`src/rtl/header_extract.sv`:
```
// header_extract: pulls the IPv4 5-tuple out of a 64-bit Ethernet stream and issues it paced by GAP.
// Ports: clk/rst (sync, active-high); s_tdata/s_tvalid/s_tlast/s_tready stream in (never stalls);
// enable gates issue; idata/ivalid tuple out; pkt_cnt/drop_cnt stats, live only with HDR_EXTRACT_STATS_EN.
module header_extract #(
  parameter int GAP = 6
) (
  input  logic         clk,
  input  logic         rst,
  input  logic [63:0]  s_tdata,
  input  logic         s_tvalid,
  input  logic         s_tlast,
  output logic         s_tready,
  input  logic         enable,
  output logic [103:0] idata,
  output logic         ivalid,
  output logic [31:0]  pkt_cnt,
  output logic [15:0]  drop_cnt
);
  typedef enum logic [2:0] {W0, W1, W2, W3, W4, SKIP} state_t;
  localparam int PW = GAP > 1 ? $clog2(GAP) : 1;
  state_t st, nxt;
  logic [7:0] proto;
  logic [31:0] src;
  logic [15:0] dst_hi;
  logic [103:0] hold, last, tuple;
  logic [PW-1:0] pace;
  logic full, done, issue, accept, hdr_ok, l4;
  assign s_tready = 1'b1;
  // Tuple is assembled directly from the W4 word so it lands in the holding register on that edge.
  always_comb begin
    hdr_ok = s_tdata[31:16] == 16'h0800 && s_tdata[15:8] == 8'h45;
    l4 = proto == 8'd6 || proto == 8'd17;
    tuple = {src, dst_hi, s_tdata[63:48], l4 ? s_tdata[47:16] : 32'h0, proto};
    done = s_tvalid && st == W4;
    issue = !rst && full && enable && pace == '0;
    accept = done && (!full || issue);
    nxt = !s_tvalid ? st : s_tlast ? W0 :
          st == W0 ? W1 : st == W1 ? (hdr_ok ? W2 : SKIP) :
          st == W2 ? W3 : st == W3 ? W4 : SKIP;
  end
  assign ivalid = issue;
  assign idata = rst ? '0 : issue ? hold : last;
  always_ff @(posedge clk) begin
    if (rst) begin
      st <= W0;
      full <= 1'b0;
      pace <= '0;
      last <= '0;
    end else begin
      st <= nxt;
      full <= done || (full && !issue);
      if (s_tvalid && st == W2) proto <= s_tdata[7:0];
      if (s_tvalid && st == W3) {src, dst_hi} <= s_tdata[47:0];
      if (accept) hold <= tuple;
      if (issue) last <= hold;
      pace <= issue ? PW'(GAP - 1) : pace != '0 ? pace - PW'(1) : pace;
    end
  end
`ifdef HDR_EXTRACT_STATS_EN
  logic [31:0] pkt_q;
  logic [15:0] drop_q;
  always_ff @(posedge clk) begin
    if (rst) begin
      pkt_q <= '0;
      drop_q <= '0;
    end else begin
      if (accept) pkt_q <= pkt_q + 32'd1;
      if (done && !accept && drop_q != 16'hFFFF) drop_q <= drop_q + 16'd1;
    end
  end
  assign pkt_cnt = pkt_q;
  assign drop_cnt = drop_q;
`else
  assign pkt_cnt = '0;
  assign drop_cnt = '0;
`endif
endmodule
```
`config.mk`:
```
export PLATFORM = asap7
export DESIGN_NAME = header_extract
export DESIGN_NICKNAME = d
export VERILOG_FILES = /design/src/rtl/header_extract.sv
export SDC_FILE = /design/constraint.sdc
export NUM_CORES = 1
export LEC_CHECK = 0
export ABC_AREA = 0
export BUFFER_PORTS_ARGS = -buffer_cell BUFx2_ASAP7_75t_R
export CORE_MARGIN = 1
export CORE_UTILIZATION = 45
export CORNER = TC
export CTS_BUF_LIST = BUFx16f_ASAP7_75t_R
export DETAILED_ROUTE_END_ITERATION = 7
export GPL_ROUTABILITY_DRIVEN = 0
export GPL_TIMING_DRIVEN = 0
export PLACE_DENSITY = 0.68
export SLEW_MARGIN = 20
export SYNTH_ARGS = -nofsm -noshare
export SYNTH_HDL_FRONTEND = slang
export SYNTH_SLANG_ARGS = --single-unit
```
`constraint.sdc`:
```
# times in ps, capacitances in fF
create_clock -name clk -period 390 [get_ports clk]
set_input_delay 78 -clock clk [delete_from_list [all_inputs] [get_ports clk]]
set_output_delay 78 -clock clk [all_outputs]
set_load 3 [all_outputs]
```
`asap7_excerpts/config.mk`:
```
# From asap7/config.mk (excerpt)
# The design's config.mk overrides what is set with ?=.
export DONT_USE_CELLS          = *x1p*_ASAP7* *xp*_ASAP7*
export DONT_USE_CELLS          += SDF* ICG*
export IO_PLACER_H             ?= M4
export IO_PLACER_V             ?= M5
export MIN_ROUTING_LAYER       ?= M2
export MIN_CLK_ROUTING_LAYER   ?= M4
export MAX_ROUTING_LAYER       ?= M7
```
`asap7_excerpts/tech.lef`:
```
# From asap7/lef/asap7_tech_1x_201209.lef (excerpt)
LAYER M1
  TYPE ROUTING ;
  DIRECTION VERTICAL ;
  PITCH 0.036 ;
  WIDTH 0.018 ;
END M1
LAYER M2
  TYPE ROUTING ;
  DIRECTION HORIZONTAL ;
  WIDTH 0.018 ;
  PITCH 0.045 0.036 ;
END M2
LAYER M3
  TYPE ROUTING ;
  DIRECTION VERTICAL ;
  PITCH 0.036 ;
  WIDTH 0.018 ;
END M3
LAYER M4
  TYPE ROUTING ;
  DIRECTION HORIZONTAL ;
  PITCH 0.048 ;
  WIDTH 0.024 ;
END M4
LAYER M5
  TYPE ROUTING ;
  DIRECTION VERTICAL ;
  PITCH 0.048 ;
  WIDTH 0.024 ;
END M5
LAYER M6
  TYPE ROUTING ;
  DIRECTION HORIZONTAL ;
  PITCH 0.064 ;
  WIDTH 0.032 ;
END M6
LAYER M7
  TYPE ROUTING ;
  DIRECTION VERTICAL ;
  PITCH 0.064 ;
  WIDTH 0.032 ;
  TYPE ROUTING ;
  DIRECTION VERTICAL ;
END M7
# From asap7/lef/asap7sc7p5t_28_R_1x_220121a.lef (excerpt)
SITE asap7sc7p5t
  CLASS CORE ;
  SIZE 0.054 BY 0.270 ;
END asap7sc7p5t
```
`asap7_excerpts/setRC.tcl`:
```
# From asap7/setRC.tcl (excerpt)
# kohm/um and fF/um, for estimates until the routed wires are extracted.
set_layer_rc -layer M2 -resistance 4.62311E-02 -capacitance 1.84542E-01
set_layer_rc -layer M3 -resistance 3.63251E-02 -capacitance 1.53955E-01
set_layer_rc -layer M4 -resistance 2.03083E-02 -capacitance 1.89434E-01
set_layer_rc -layer M5 -resistance 1.93005E-02 -capacitance 1.71593E-01
set_layer_rc -layer M6 -resistance 1.18619E-02 -capacitance 1.76146E-01
set_layer_rc -layer M7 -resistance 1.25311E-02 -capacitance 1.47030E-01
set_wire_rc -signal -resistance 3.23151E-02 -capacitance 1.73323E-01
set_wire_rc -clock -resistance 5.13971E-02 -capacitance 1.44549E-01
```
`asap7_excerpts/cells.lib`:
```
/* Parts of the Liberty data used for synthesis and timing (excerpt, values as in the source). It
   holds, for a selection of cell families, the type with the most instances after synthesis of run
   1. Some cells of the worst setup path after synthesis of run 1 are included. Some of that path's
   arcs have their delay table, in full. Units and nominal conditions, the same in each file, are
   given once. Everything else is left out. */
/* asap7/lib/NLDM/asap7sc7p5t_AO_RVT_TT_nldm_211120.lib.gz */
library (asap7sc7p5t_AO_RVT_TT_nldm_211120) {
  delay_model : table_lookup;
  capacitive_load_unit (1,ff);
  leakage_power_unit : "1pW";
  time_unit : "1ps";
  voltage_unit : "1V";
  nom_temperature : 25;
  nom_voltage : 0.7;
  operating_conditions (PVT_0P7V_25C) {
    process : 1;
    temperature : 25;
    voltage : 0.7;
  }
  cell (AOI21x1_ASAP7_75t_R) {
    area : 0.11664;
    leakage_power () {
      value : 126.959;
    }
    pin (Y) {
      direction : output;
      function : "(!A1 * !B) + (!A2 * !B)";
      max_capacitance : 23.04;
    }
    pin (A1) {
      direction : input;
      capacitance : 1.11252;
    }
    pin (A2) {
      direction : input;
      capacitance : 0.963289;
    }
    pin (B) {
      direction : input;
      capacitance : 1.13437;
    }
  }
}
/* asap7/lib/NLDM/asap7sc7p5t_INVBUF_RVT_TT_nldm_220122.lib.gz */
library (asap7sc7p5t_INVBUF_RVT_TT_nldm_211120) {
  cell (INVx1_ASAP7_75t_R) {
    area : 0.04374;
    leakage_power () {
      value : 51.1588;
    }
    pin (Y) {
      direction : output;
      function : "!A";
      max_capacitance : 46.08;
    }
    pin (A) {
      direction : input;
      capacitance : 0.619928;
    }
  }
}
/* asap7/lib/NLDM/asap7sc7p5t_OA_RVT_TT_nldm_211120.lib.gz */
library (asap7sc7p5t_OA_RVT_TT_nldm_211120) {
  cell (OA211x2_ASAP7_75t_R) {
    area : 0.11664;
    leakage_power () {
      value : 158.446;
    }
    pin (Y) {
      direction : output;
      function : "(A1 * B * C) + (A2 * B * C)";
      max_capacitance : 92.16;
    }
    pin (A1) {
      direction : input;
      capacitance : 0.488092;
    }
    pin (A2) {
      direction : input;
      capacitance : 0.516908;
    }
    pin (B) {
      direction : input;
      capacitance : 0.393812;
    }
    pin (C) {
      direction : input;
      capacitance : 0.404454;
    }
  }
}
/* asap7/lib/NLDM/asap7sc7p5t_SEQ_RVT_TT_nldm_220123.lib */
library (asap7sc7p5t_SEQ_RVT_TT_nldm_220123) {
  cell (DFFHQNx1_ASAP7_75t_R) {
    area : 0.2916;
    leakage_power () {
      value : 229.737;
    }
    pin (QN) {
      direction : output;
      function : "IQN";
      max_capacitance : 46.08;
    }
    pin (CLK) {
      direction : input;
      capacitance : 0.474736;
    }
    pin (D) {
      direction : input;
      capacitance : 0.558822;
    }
    ff (IQN,IQNN) {
      clocked_on : "CLK";
      next_state : "!D";
    }
  }
}
/* asap7/lib/NLDM/asap7sc7p5t_SIMPLE_RVT_TT_nldm_211120.lib.gz */
library (asap7sc7p5t_SIMPLE_RVT_TT_nldm_211120) {
  lu_table_template (delay_template_7x7_x1) {
    variable_1 : input_net_transition;
    variable_2 : total_output_net_capacitance;
  }
  cell (NAND2x1_ASAP7_75t_R) {
    area : 0.08748;
    leakage_power () {
      value : 91.2355;
    }
    pin (Y) {
      direction : output;
      function : "(!A) + (!B)";
      max_capacitance : 46.08;
    }
    pin (A) {
      direction : input;
      capacitance : 0.990183;
    }
    pin (B) {
      direction : input;
      capacitance : 0.990331;
    }
  }
  cell (NAND2x2_ASAP7_75t_R) {
    area : 0.1458;
    pin (Y) {
      direction : output;
      function : "(!A) + (!B)";
      max_capacitance : 92.16;
      timing () {
        related_pin : "A";
        timing_sense : negative_unate;
        timing_type : combinational;
        cell_rise (delay_template_7x7_x1) {
          index_1 ("5, 10, 20, 40, 80, 160, 320");
          index_2 ("1.44, 2.88, 5.76, 11.52, 23.04, 46.08, 92.16");
          values ( \
            "10.308, 13.3441, 19.0595, 30.568, 53.4593, 99.1586, 190.513", \
            "12.0015, 14.9962, 20.89, 32.3737, 55.2773, 100.898, 192.259", \
            "15.6461, 18.69, 24.5359, 36.0475, 58.9927, 104.532, 195.885", \
            "21.1904, 25.2834, 32.0861, 43.7188, 66.3631, 112.205, 203.298", \
            "28.903, 34.6813, 43.8463, 58.3173, 81.7271, 126.992, 217.873", \
            "40.2223, 47.9293, 60.3941, 80.5302, 110.895, 157.637, 248.58", \
            "56.9282, 67.1518, 84.3181, 111.403, 153.341, 214.891, 310.729" \
          );
        }
      }
    }
    pin (A) {
      direction : input;
      capacitance : 1.92205;
    }
    pin (B) {
      direction : input;
      capacitance : 2.03952;
    }
  }
  cell (NOR2x2_ASAP7_75t_R) {
    area : 0.1458;
    pin (Y) {
      direction : output;
      function : "(!A * !B)";
      max_capacitance : 92.16;
      timing () {
        related_pin : "A";
        timing_sense : negative_unate;
        timing_type : combinational;
        cell_fall (delay_template_7x7_x1) {
          index_1 ("5, 10, 20, 40, 80, 160, 320");
          index_2 ("1.44, 2.88, 5.76, 11.52, 23.04, 46.08, 92.16");
          values ( \
            "8.76278, 11.2455, 16.0231, 25.4734, 44.2764, 81.7924, 156.787", \
            "10.4477, 12.9059, 17.7242, 27.2258, 45.9804, 83.4659, 158.431", \
            "13.5865, 16.426, 21.2654, 30.7164, 49.3939, 86.9304, 161.945", \
            "18.053, 21.9103, 27.9938, 37.7915, 56.8479, 94.0475, 168.771", \
            "24.284, 29.2631, 37.7358, 50.7992, 71.1425, 108.77, 183.167", \
            "32.8852, 39.7277, 51.1371, 69.0059, 96.1744, 137.75, 212.391", \
            "44.9719, 53.9471, 69.1675, 93.7369, 130.099, 186.405, 269.296" \
          );
        }
      }
    }
    pin (A) {
      direction : input;
      capacitance : 1.93079;
    }
    pin (B) {
      direction : input;
      capacitance : 2.05083;
    }
  }
}
```
---- Word level (Yosys, flattened, before mapping) ----
Cells that the tools add are included.
word-level totals
  flip-flop bits (word level) ............. 271
  input bits .............................. 69
  logic and storage cells ................. 53
  output and inout bits ................... 154
cells by class
  add/sub/neg operators ................... 1
  eq/ne operators ......................... 8
  reductions and logical operators ........ 23
  bitwise logic cells ..................... 1
  multiplexer cells ....................... 10
operators by type and width
  cell                                                                      number
  104-bit two-way mux                                                       2
  3-bit two-way mux                                                         7
  16-bit by 12-bit equality test with 1-bit output (second input constant)  1
  1-bit logical AND                                                         9
  8-bit by 3-bit equality test with 1-bit output (second input constant)    1
  8-bit by 5-bit equality test with 1-bit output (second input constant)    1
  8-bit by 7-bit equality test with 1-bit output (second input constant)    1
  3-bit by 2-bit equality test with 1-bit output (second input constant)    2
  3-bit logical NOT                                                         2
  2-bit AND reduction                                                       3
  3-bit by 1-bit equality test with 1-bit output (second input constant)    1
  3-bit equality test (second input constant)                               1
  1-bit logical NOT                                                         3
  1-bit logical OR                                                          3
  3-bit nonzero test                                                        1
  3-bit by 1-bit subtractor with 3-bit output (second input constant)       1
  2-bit nonzero test                                                        1
  2-bit OR reduction                                                        1
  1-bit two-way mux                                                         1
  1-bit NOT                                                                 1

---- Depth between registers and ports, before layout ----
Gate-level depths: netlist of run 1.
  depth after elaboration ................. 7
  gate-level depth with buffers ........... 8
  depth with buffers taken out ............ 5

---- Least setup slack after synthesis of run 1 ----
No wires, ideal clock.
  kind .................................... input -> output
  start point ............................. input port rst
  end point ............................... output port idata[64]
  path buffers ............................ 3
  stages on the path ...................... 7
  slack ................................... 56.1 ps
  data arrival time ....................... 255.9 ps
  path through ............................ BUFx6f NOR2x2 NAND2x2 INVx3 BUFx3 BUFx3 OA211x2
on the way
  cells in the longest elaborated chain, start to end .. 6
RTL lines
  item                            line  RTL
  from (decl)                     8     input logic rst,
  1-bit logical NOT               35    issue = !rst && full && enable && pace == '0;
  1-bit logical AND (3 in a row)  35
  104-bit two-way mux             n/a
  104-bit two-way mux *           n/a
  to (decl)                       14    output logic [103:0] idata,
Every way passes the cells marked *; elsewhere a longest branch is shown, timed or not.

---- Worst setup path in the final report of run 1 ----
  start point ............................. register pace[1]
  end point ............................... output port idata[34]
on the way
  cells in the longest elaborated chain, start to end .. 4
RTL lines
  item                              line  RTL
  from (decl)                       26    logic [PW-1:0] pace;
  from (signal assigned)            56    pace <= issue ? PW'(GAP - 1) : pace != '0 ? pace - PW'(1) : pace;
  3-bit logical NOT                 35
  1-bit logical AND                 35
  104-bit two-way mux (2 in a row)  n/a
No other way between the ends.

---- Cells and area after synthesis of run 1, for the excerpt's cell types ----
cells by type
  cell              number  total area (um^2)
  DFFHQNx1          271     79.024
  NAND2x1           162     14.172
  INVx1             117     5.118
  OA211x2           104     12.131
  AOI21x1           89      10.381
  NAND2x2           2       0.292
  NOR2x2            1       0.146
  other types (26)  349     38.068
  all cells         1095    159.330

---- Cell delays on the worst setup path before layout of run 1 ----
No wires, ideal clock.
start of the path
  kind .................................... input -> output
  input arrival ........................... 78.0 ps
arc by arc
  cell     arc      transitions   input slew (ps)  fanout  load capacitance (fF)  cell delay (ps)
  BUFx6f   A to Y   rise to rise  0.0              9       8.86                   17.7
  NOR2x2   A to Y   rise to fall  17.2             4       3.19                   16.0
  NAND2x2  A to Y   fall to rise  19.9             7       6.34                   25.7
  INVx3    A to Y   rise to fall  35.7             6       5.39                   18.2
  BUFx3    A to Y   fall to fall  20.4             10      8.82                   31.6
  BUFx3    A to Y   fall to fall  24.2             10      5.17                   28.6
  OA211x2  A2 to Y  fall to fall  16.4             2       3.56                   40.2
at the end point
  data arrival time ....................... 255.9 ps
  required time ........................... 312.0 ps
  slack ................................... 56.1 ps

==> results of run 1 <==
## stage by stage
step | hold slack (ps) | power (mW) | cell area (sq um) | utilization | setup slack, ps
floorplan | 53.6 | 1.17 | 161 | - | 56.1
global placement | 54.7 | 1.20 | 178 | 0.510 | -2.13
detailed placement | 55.1 | 1.20 | 178 | 0.510 | -3.52
CTS | 21.9 | 1.80 | 190 | 0.543 | -11.9
global route | 22.9 | 1.83 | 190 | 0.544 | -21.5
finish | 25.0 | 1.79 | 190 | 0.544 | -12.4
## where the power goes
| part | switching, mW | internal (mW) |
|---|---|---|
| Sequential | 0.0557 | 0.941 |
| Clock | 0.299 | 0.313 |
| Combinational | 0.0822 | 0.101 |
| Total | 0.437 | 1.36 |
## how the worst min path moves through the flow
stage	startpoint	endpoint	slack, ps	depth (start not counted)
after floorplan	hold[76]	hold[76]	54	1
after global routing	rst	pace[1]	23	2
after global placement	hold[70]	hold[70]	55	1
final	rst	pace[1]	25	2
after detailed placement	hold[59]	hold[59]	55	1
after CTS	rst	pace[1]	22	2
## logic make-up (layout without fill, tap and decap cells)
| group | after synthesis | in the layout | synth area share |
|---|---|---|---|
| AO/OA/AOI/OAI | 310 | 310 | 0.243 |
| buffers and inverters | 252 | 460 | 0.113 |
| flip-flops | 271 | 271 | 0.496 |
| other | 2 | 49 | 0.000549 |
| AND/OR/NAND/NOR | 260 | 260 | 0.148 |
## state kept, by name, indices dropped and copies added, names as in the netlist
name	count
dst_hi	16
full	1
hold	104
last	104
pace	3
proto	8
src	32
st	3
## critical path: stages (launching register included)
cell,delay [ps]
DFFHQNx1,57
AND4x2,44
NAND2x2,15
INVx4,19
BUFx3,35
NAND2x1,13
OA211x2,38
BUFx2,25
## final cells by class
class                   count  area (sq um)  area share
clock inverters            10          1.27     0.00668
tie cells                  49          2.14      0.0113
clock buffers              17          5.45      0.0287
inverters                 119          5.29      0.0279
flip-flops and latches    271          79.0       0.416
plain buffers             133          13.3      0.0697
well taps                 138          4.02      0.0212
repair buffers            181          17.3      0.0908
multi-input cells         570          62.3       0.328
## cell usage in the layout (no fill, tap or decap), types with 10 or more instances in the layout
cell type  synthesis  routed
DFFHQNx1         271     271
BUFx2             85     199
NAND2x1          162     160
INVx1            117     119
OA211x2          104     104
AOI21x1           89      89
AND3x1            72      72
OA21x2            62      62
BUFx6f             8      58
TIELOx1            1      48
BUFx3             25      34
AO31x2            32      32
AO21x1            18      18
BUFx16f            0      17
BUFx12f           10      13
BUFx4f             5      10
## metal layers
metal | track usage | up-vias | part of all wire
M6 | 0 | 0 | 0
M3 | 0.174 | 468 | 0.45
M2 | 0.211 | 5396 | 0.42
M1 | - | 4047 | -
M7 | 0 | - | 0
M5 | 0.0276 | 2 | 0.053
M4 | 0.0267 | 162 | 0.076
## what timing repair did
item                                    in CTS  in global routing
hold buffers                                 0                  0
endpoints found under the hold margin        0                  0
pin swaps                                    3                  0
gates resized for setup                    123                  7
endpoints found under the setup margin     105                101
gates cloned                                 3                  1
setup buffers                                5                  0
==> results.yml, run 1 <==
floorplanning:
  fp.coreArea_sq_um: 349
  dieArea_sq_um: 433
  initial_utilization: 0.456
  die_h_um: 20.8
  die_w_um: 20.8
  ioPinCount: 223
  rows: 69
power_and_ir_drop:
  vdd_drop_max_mv: 3.50
  power.leakage_nw: 203
  p_per_area_nw_per_um2: 9430
global_route:
  globalRouteOverflowTotal: 0
  grt_use_total: 0.0897
  grt_pass1_vias: 9454
  grt_pass1_wl_um: 4990
  grt_max_degree: 26
timing:
  tightest_slew_ps: 60.4
  min_period_over_period: 1.03
  fin_ws_ps: -12.4
  rsz0062_at_grt: "true"
  tns_ps: -697
  clock_skew_ps: 6.79
  hold_viol: 0
  drv_slew: 0
  setup_viol: 87
  fin_crit_ps: 402
  relSlewSlack: 0.811
  timing.fmax_mhz: 2490
job:
  drv_cap: 0
route:
  dr.pass1.iters: 4
  drcViolationCount: 0
  wl_m2_um: 1380
  routedWlPerCell_um: 2.22
  num_vias: 10100
  antenna_left: 0
  wl_m4_um: 252
  route.m3.wl_um: 1500
  drt_iter0_markers: 274
  wl_um: 3300
  viasPerCell: 6.77
yosys:
  async_flop_share: 0
  synth_ff_type: "DFFHQNx1"
  ys_top_cells_by_count: "DFFHQNx1, NAND2x1, INVx1"
  ys_seq_elements: 271
  syn_area_sq_um: 159
  yosysTopAreaCellShare: 0.496
  synth.most_common_cell: "DFFHQNx1"
  ys.warnings.count: 1
  synth_area_leaders: "DFFHQNx1, NAND2x1, OA211x2"
  synth_cell_types: 33
  synth.yosys.seq_area_share: 0.496
  yosys.area.top_type: "DFFHQNx1"
  syn_inst: 1095
  synth.avg_cell_area_sq_um: 0.146
critical_path:
  worstPathRequired_ps: 312
  rr_worst_depth: 8
  r2r_end: "hold[88]"
  cp-start-kind: "flop"
  critPathMaxFanout: 10
  endpoint_kind: "output pin"
  startpoint: "pace[1]"
  reg2reg_slack_ps: 119
  r2r-start: "pace[1]"
  crit_type: "reg -> out"
  endpoint: "idata[34]"
  crit_arrival_ps: 324
finish:
  drive_above_1_share: 0.409
  num-nets-final: 1410
  area_growth_pct: 19.3
  fillers: 1775
  num_antenna_cells: 0
  finalNonFillerCells: 1488
clock_network:
  clk_path_buf_depth: 3
  cts_inserted_buffers: 16
  cts-root-buf: "BUFx16f"
  clkTransAtPathRegs_ps: 17
  cts-htree-levels: 1
  cts_sinks: 271
  tritoncts: "built"
  clk_latency_ps: 71
placed_design:
  dp_hpwl_um: 2450
  io_buffers: 172
  place_inst: 1452
outcome:
  violations: "setup timing"
  outcome: "finished with violations"
min_path:
  hold_class: "in -> reg"
Note: power is estimated with default switching activity, not from simulation.
==> run 2, diff against run 1 <==
Settings changed: CORE_UTILIZATION 45 to 50, PLACE_DENSITY 0.68 to 0.74, REMOVE_ABC_BUFFERS set to 1.
==> run 2 against run 1 <==
Cell area rose by 2.7%; the run still ends with setup timing unresolved; maximum frequency fell by 3.1%; global-route usage rose by 0.78 points; critical path type unchanged; sequential power barely moved; clock skew rose by 0.34 ps; wire length fell by 1.5%; clock power barely moved; power barely moved; critical path depth rose by 2.
==> results.yml, run 2 (synthesized netlist as in run 1, its figures left out) <==
outcome:
  outcome: "finished with violations"
  violations: "setup timing"
timing:
  setup_viol: 89
  clock_skew_ps: 7.13
  min_period_over_period: 1.06
  timing.fmax_mhz: 2410
  drv_slew: 0
  fin_ws_ps: -25.3
  tightest_slew_ps: 213
  rsz0062_at_grt: "true"
  fin_crit_ps: 415
  relSlewSlack: 0.335
  hold_viol: 0
global_route:
  grt_pass1_wl_um: 4970
  use_m3: 0.194
  globalRouteOverflowTotal: 0
  grt_pass1_vias: 9549
  top_usage_layer: "M2"
  grt_use_m2: 0.227
  grt_use_total: 0.0975
  grt_max_degree: 109
  m4_usage: 0.0287
critical_path:
  critPathMaxFanout: 6
  crit_type: "reg -> out"
  crit_arrival_ps: 337
  cp-start-kind: "flop"
  worstPathRequired_ps: 312
  endpoint_kind: "output pin"
  rr_worst_depth: 7
power_and_ir_drop:
  comb_power_share: 0.099
  power.leakage_nw: 226
  seqPwrFrac: 0.560
  pwr-share-clk: 0.342
  vdd_drop_max_mv: 4.53
  p_per_area_nw_per_um2: 9190
  p_sw_mw: 0.430
  p_int_mw: 1.36
  switching_share: 0.240
  finalPower_mw: 1.79
clock_network:
  clk_path_buf_depth: 3
  hold_buffers: 0
  clkTransAtPathRegs_ps: 20
  cts_inserted_buffers: 16
  cts-root-buf: "BUFx16f"
  cts-htree-levels: 1
  cts_sinks: 271
  clk_latency_ps: 69
  tritoncts: "built"
floorplanning:
  dieArea_sq_um: 394
  die_h_um: 19.9
  ioPinCount: 223
  initial_utilization: 0.509
  die_w_um: 19.9
  rows: 65
  fp.coreArea_sq_um: 313
finish:
  num_antenna_cells: 0
  num-nets-final: 1339
  drive_above_1_share: 0.407
  final_common_cell: "DFFHQNx1"
  area_growth_pct: 22.5
  layout_common_cells: "DFFHQNx1, INVx1, NAND2x1"
  finalNonFillerCells: 1409
min_path:
  hold_class: "in -> reg"
  hold_depth: 2
route:
  drcViolationCount: 0
  routedWlPerCell_um: 2.31
  viasPerCell: 7.12
  wl_um: 3250
  drt_iter0_markers: 245
  num_vias: 10000
  dr.pass1.iters: 4
  antenna_left: 0
job:
  drv_cap: 0
placed_design:
  io_buffers: 173
  place_inst: 1338
  dp_hpwl_um: 1910
[run 2: cell types whose count changed in the layout (fill, tap and decap cells not counted), moves of 3 or more]
cell | previous run | this run
NAND2x1 | 160 | 120
BUFx16f | 17 | 31
BUFx12 | 0 | 3
BUFx3 | 34 | 16
NAND2x2 | 4 | 45
BUFx24 | 0 | 3
BUFx12f | 13 | 16
BUFx2 | 199 | 85
BUFx10 | 0 | 3
BUFx4f | 10 | 0
BUFx6f | 58 | 103
[run 2: per-stage QoR]
| step | utilization | hold slack [ps] | area, sq um | setup WS, ps | TNS [ps] |
|---|---|---|---|---|---|
| global route | 0.624 | 26.2 | 195 | -34.5 | -2548 |
| floorplan | - | 53.6 | 149 | -399 | -61582 |
| detailed placement | 0.549 | 55.1 | 172 | -116 | -13962 |
| global placement | 0.528 | 54.6 | 165 | -751 | -119812 |
| CTS | 0.613 | 26.0 | 192 | -20.3 | -1290 |
| finish | 0.624 | 28.4 | 195 | -25.3 | -1491 |
[run 2: final timing paths]
check / start / to / slack [ps]
worst max register to register: pace[1] / hold[29] / 31
worst min-delay path: s_tdata[22] / hold[14] / 28
worst min register to register: hold[88] / hold[88] / 55
worst max-delay path: pace[1] / idata[5] / -25
[run 2: metal layers]
layer / wire length, um / vias to the layer above
M7: 0 / -
M6: 0 / 0
M5: 162 / 0
M4: 314 / 142
M3: 1520 / 554
M2: 1250 / 5426
M1: - / 3906
[run 2: layout make-up]
type,instances,area (sq um)
Clock inverter,9,0.758
Tap cell,130,3.79
Sequential cell,271,79.0
Timing Repair Buffer,242,33.6
Clock buffer,18,5.77
Fill cell,1488,118
Multi-Input combinational cell,571,64.8
Tie cell,49,2.14
Inverter,119,5.35
[run 2: what timing repair did]
item,4_1_cts,5_1_grt
cloned,18,1
gates resized for setup,198,58
endpoints found under the setup margin,121,126
setup buffers,19,8
hold endpoints to repair,0,0
pin swaps,7,6
[run 2: power groups by stage]
stage / Sequential, mW / Combinational [mW] / Clock (mW)
2_1_floorplan: 1.02 / 0.133 / 0
3_3_place_gp: 1.02 / 0.162 / 0
3_5_place_dp: 1.02 / 0.167 / 0
4_1_cts: 1.00 / 0.175 / 0.619
5_1_grt: 1.01 / 0.186 / 0.642
6_report: 1.00 / 0.177 / 0.613
[run 2: critical path: stages (launching register included)]
cell and delay (ps):
DFFHQNx1 56, AND4x2 44, NAND2x2 17, INVx6 14
BUFx12f 21, BUFx12f 19, BUFx16f 23, NAND2x2 7
OA211x2 38, BUFx6f 22
==> run 3, diff against run 2 <==
Settings changed: CORE_MARGIN 1 to 3, CORE_UTILIZATION 50 to 56, GPL_ROUTABILITY_DRIVEN 0 to unset, PLACE_DENSITY 0.74 to 0.81.
==> run 3 against run 2 <==
The flow still finishes with violations (setup timing); clock skew up 2.6 ps; wire length up 16%; cell area down 0.16%; non-clock buffer count up 10; maximum frequency up 0.76%; die area up 33%; power down 1.9%; cell count up 0.14%; register-to-register slack worse by 7 ps; largest power group unchanged.
==> results.yml, run 3 (synthesized netlist as in run 1, its figures left out) <==
critical_path:
  endpoint_kind: "output pin"
  rr_worst_depth: 8
  path_depth: 9
  r2r_end: "src[24]"
  crit_arrival_ps: 334
  worstPathRequired_ps: 312
  r2r-start: "st[1]"
  slowest_delay_ps: 56
  crit_slowest_cell: "DFFHQNx1"
  crit_type: "reg -> out"
  reg2reg_slack_ps: 25
  cp-start-kind: "flop"
  cp.buffers_inverters: 5
  worstPathCellList: "AND4x2 -> NAND2x2 -> INVx6 -> BUFx4f -> BUFx6f -> BUFx16f -> NAND2x1 -> OA211x2 -> BUFx6f"
  startpoint: "pace[1]"
  endpoint: "idata[36]"
  crit_family: "buffers and inverters"
  crit_top_cell: "BUFx6f"
  critPathMaxFanout: 7
timing:
  tightest_slew_ps: 233
  drv_slew: 0
  tns_ps: -1359
  timing.fmax_mhz: 2430
  hold_viol: 0
  clock_skew_ps: 9.69
  fin_crit_ps: 412
  fin_ws_ps: -22.2
  whs_ps: 25.4
  setup_viol: 103
  rsz0062_at_grt: "true"
  min_period_over_period: 1.06
  relSlewSlack: 0.272
clock_network:
  cts_sinks: 271
  hold_buffers: 0
  tritoncts: "built"
  cts_inserted_buffers: 15
  clk_path_buf_depth: 3
  cts-root-buf: "BUFx16f"
  clk_latency_ps: 72
  cts-htree-levels: 1
  clkTransAtPathRegs_ps: 21
outcome:
  outcome: "finished with violations"
  violations: "setup timing"
floorplanning:
  die_w_um: 22.9
  fp.coreArea_sq_um: 277
  rows: 61
  initial_utilization: 0.576
  ioPinCount: 223
  die_h_um: 22.9
  dieArea_sq_um: 523
route:
  dr.pass1.iters: 4
  num_vias: 10300
  antenna_left: 0
  drcViolationCount: 0
  drt_iter0_markers: 265
  routedWlPerCell_um: 2.67
  wl_um: 3770
  viasPerCell: 7.33
placed_design:
  dpl_cell_area_sq_um: 171
  gp_congestion: 0.530
  dp_hpwl_um: 2440
  dp_worst_setup_slack_ps: -155
  io_buffers: 173
global_route:
  grt_pass1_vias: 9523
  grt_use_m2: 0.174
  grt_use_total: 0.0831
  globalRouteOverflowTotal: 0
  top_usage_layer: "M2"
  grt_pass1_wl_um: 5610
  grt_max_degree: 109
  m4_usage: 0.0454
  use_m3: 0.155
finish:
  layout_common_cells: "DFFHQNx1, NAND2x1, INVx1"
  num_antenna_cells: 0
  num-nets-final: 1349
  design_area_sq_um: 195
  fillers: 1181
  area_growth_pct: 22.3
  multi_input_area_sq_um: 64.4
  final_common_cell: "DFFHQNx1"
  seq_area_sq_um: 79.0
  drive_above_1_share: 0.408
job:
  drv_cap: 0
min_path:
  hold_class: "in -> reg"
power_and_ir_drop:
  power.leakage_nw: 228
  vdd_drop_max_mv: 4.37
  p_per_area_nw_per_um2: 9030
-- run 3: cell count changes in the layout (fill, tap and decap cells not counted), moves of 3 or more --
cell,change
BUFx3,+27
NAND2x2,-7
NAND2x1,+7
BUFx6f,-3
BUFx2,-15
INVx1,-3
-- run 3: where the power goes --
group          switching [mW]  total, mW  internal (mW)
Combinational          0.0821      0.179         0.0972
Sequential             0.0629       1.00          0.940
Clock                   0.286      0.578          0.292
-- run 3: layout make-up --
class                   count  area share
well taps                 122      0.0182
inverters                 119      0.0278
clock inverters            10     0.00352
repair inverters            1    0.000598
repair buffers            252       0.177
clock buffers              16      0.0263
tie cells                  49      0.0110
multi-input cells         571       0.330
flip-flops and latches    271       0.405
-- run 3: through the flow --
stage / cells / total power [mW] / utilization
3_3_place_gp: 1304 / 1.18 / 0.596
5_1_grt: 1411 / 1.80 / 0.705
3_5_place_dp: 1330 / 1.19 / 0.619
6_report: 1411 / 1.76 / 0.705
4_1_cts: 1396 / 1.76 / 0.698
2_1_floorplan: 1009 / 1.15 / -
-- run 3: how the worst min path moves through the flow --
stage                start   endpoint  slack, ps  cells past startpoint
2_1_floorplan    hold[100]  hold[100]         54                      1
3_3_place_gp      hold[88]   hold[88]         55                      1
3_5_place_dp      hold[93]   hold[93]         55                      1
4_1_cts        s_tdata[41]   hold[33]         26                      2
5_1_grt        s_tdata[33]   hold[25]         21                      2
6_report       s_tdata[33]   hold[25]         25                      2
-- run 3: what timing repair did --
action | CTS | global route
setup endpoints to repair | 192 | 131
setup buffers | 23 | 14
cloned | 17 | 1
pin swaps | 7 | 7
resized for setup | 244 | 23
-- run 3: metal layers --
| metal | wire length, um | vias to the layer above |
|---|---|---|
| M4 | 503 | 159 |
| M3 | 1670 | 613 |
| M7 | 0 | - |
| M2 | 1350 | 5639 |
| M6 | 0 | 0 |
| M1 | - | 3926 |
| M5 | 245 | 0 |
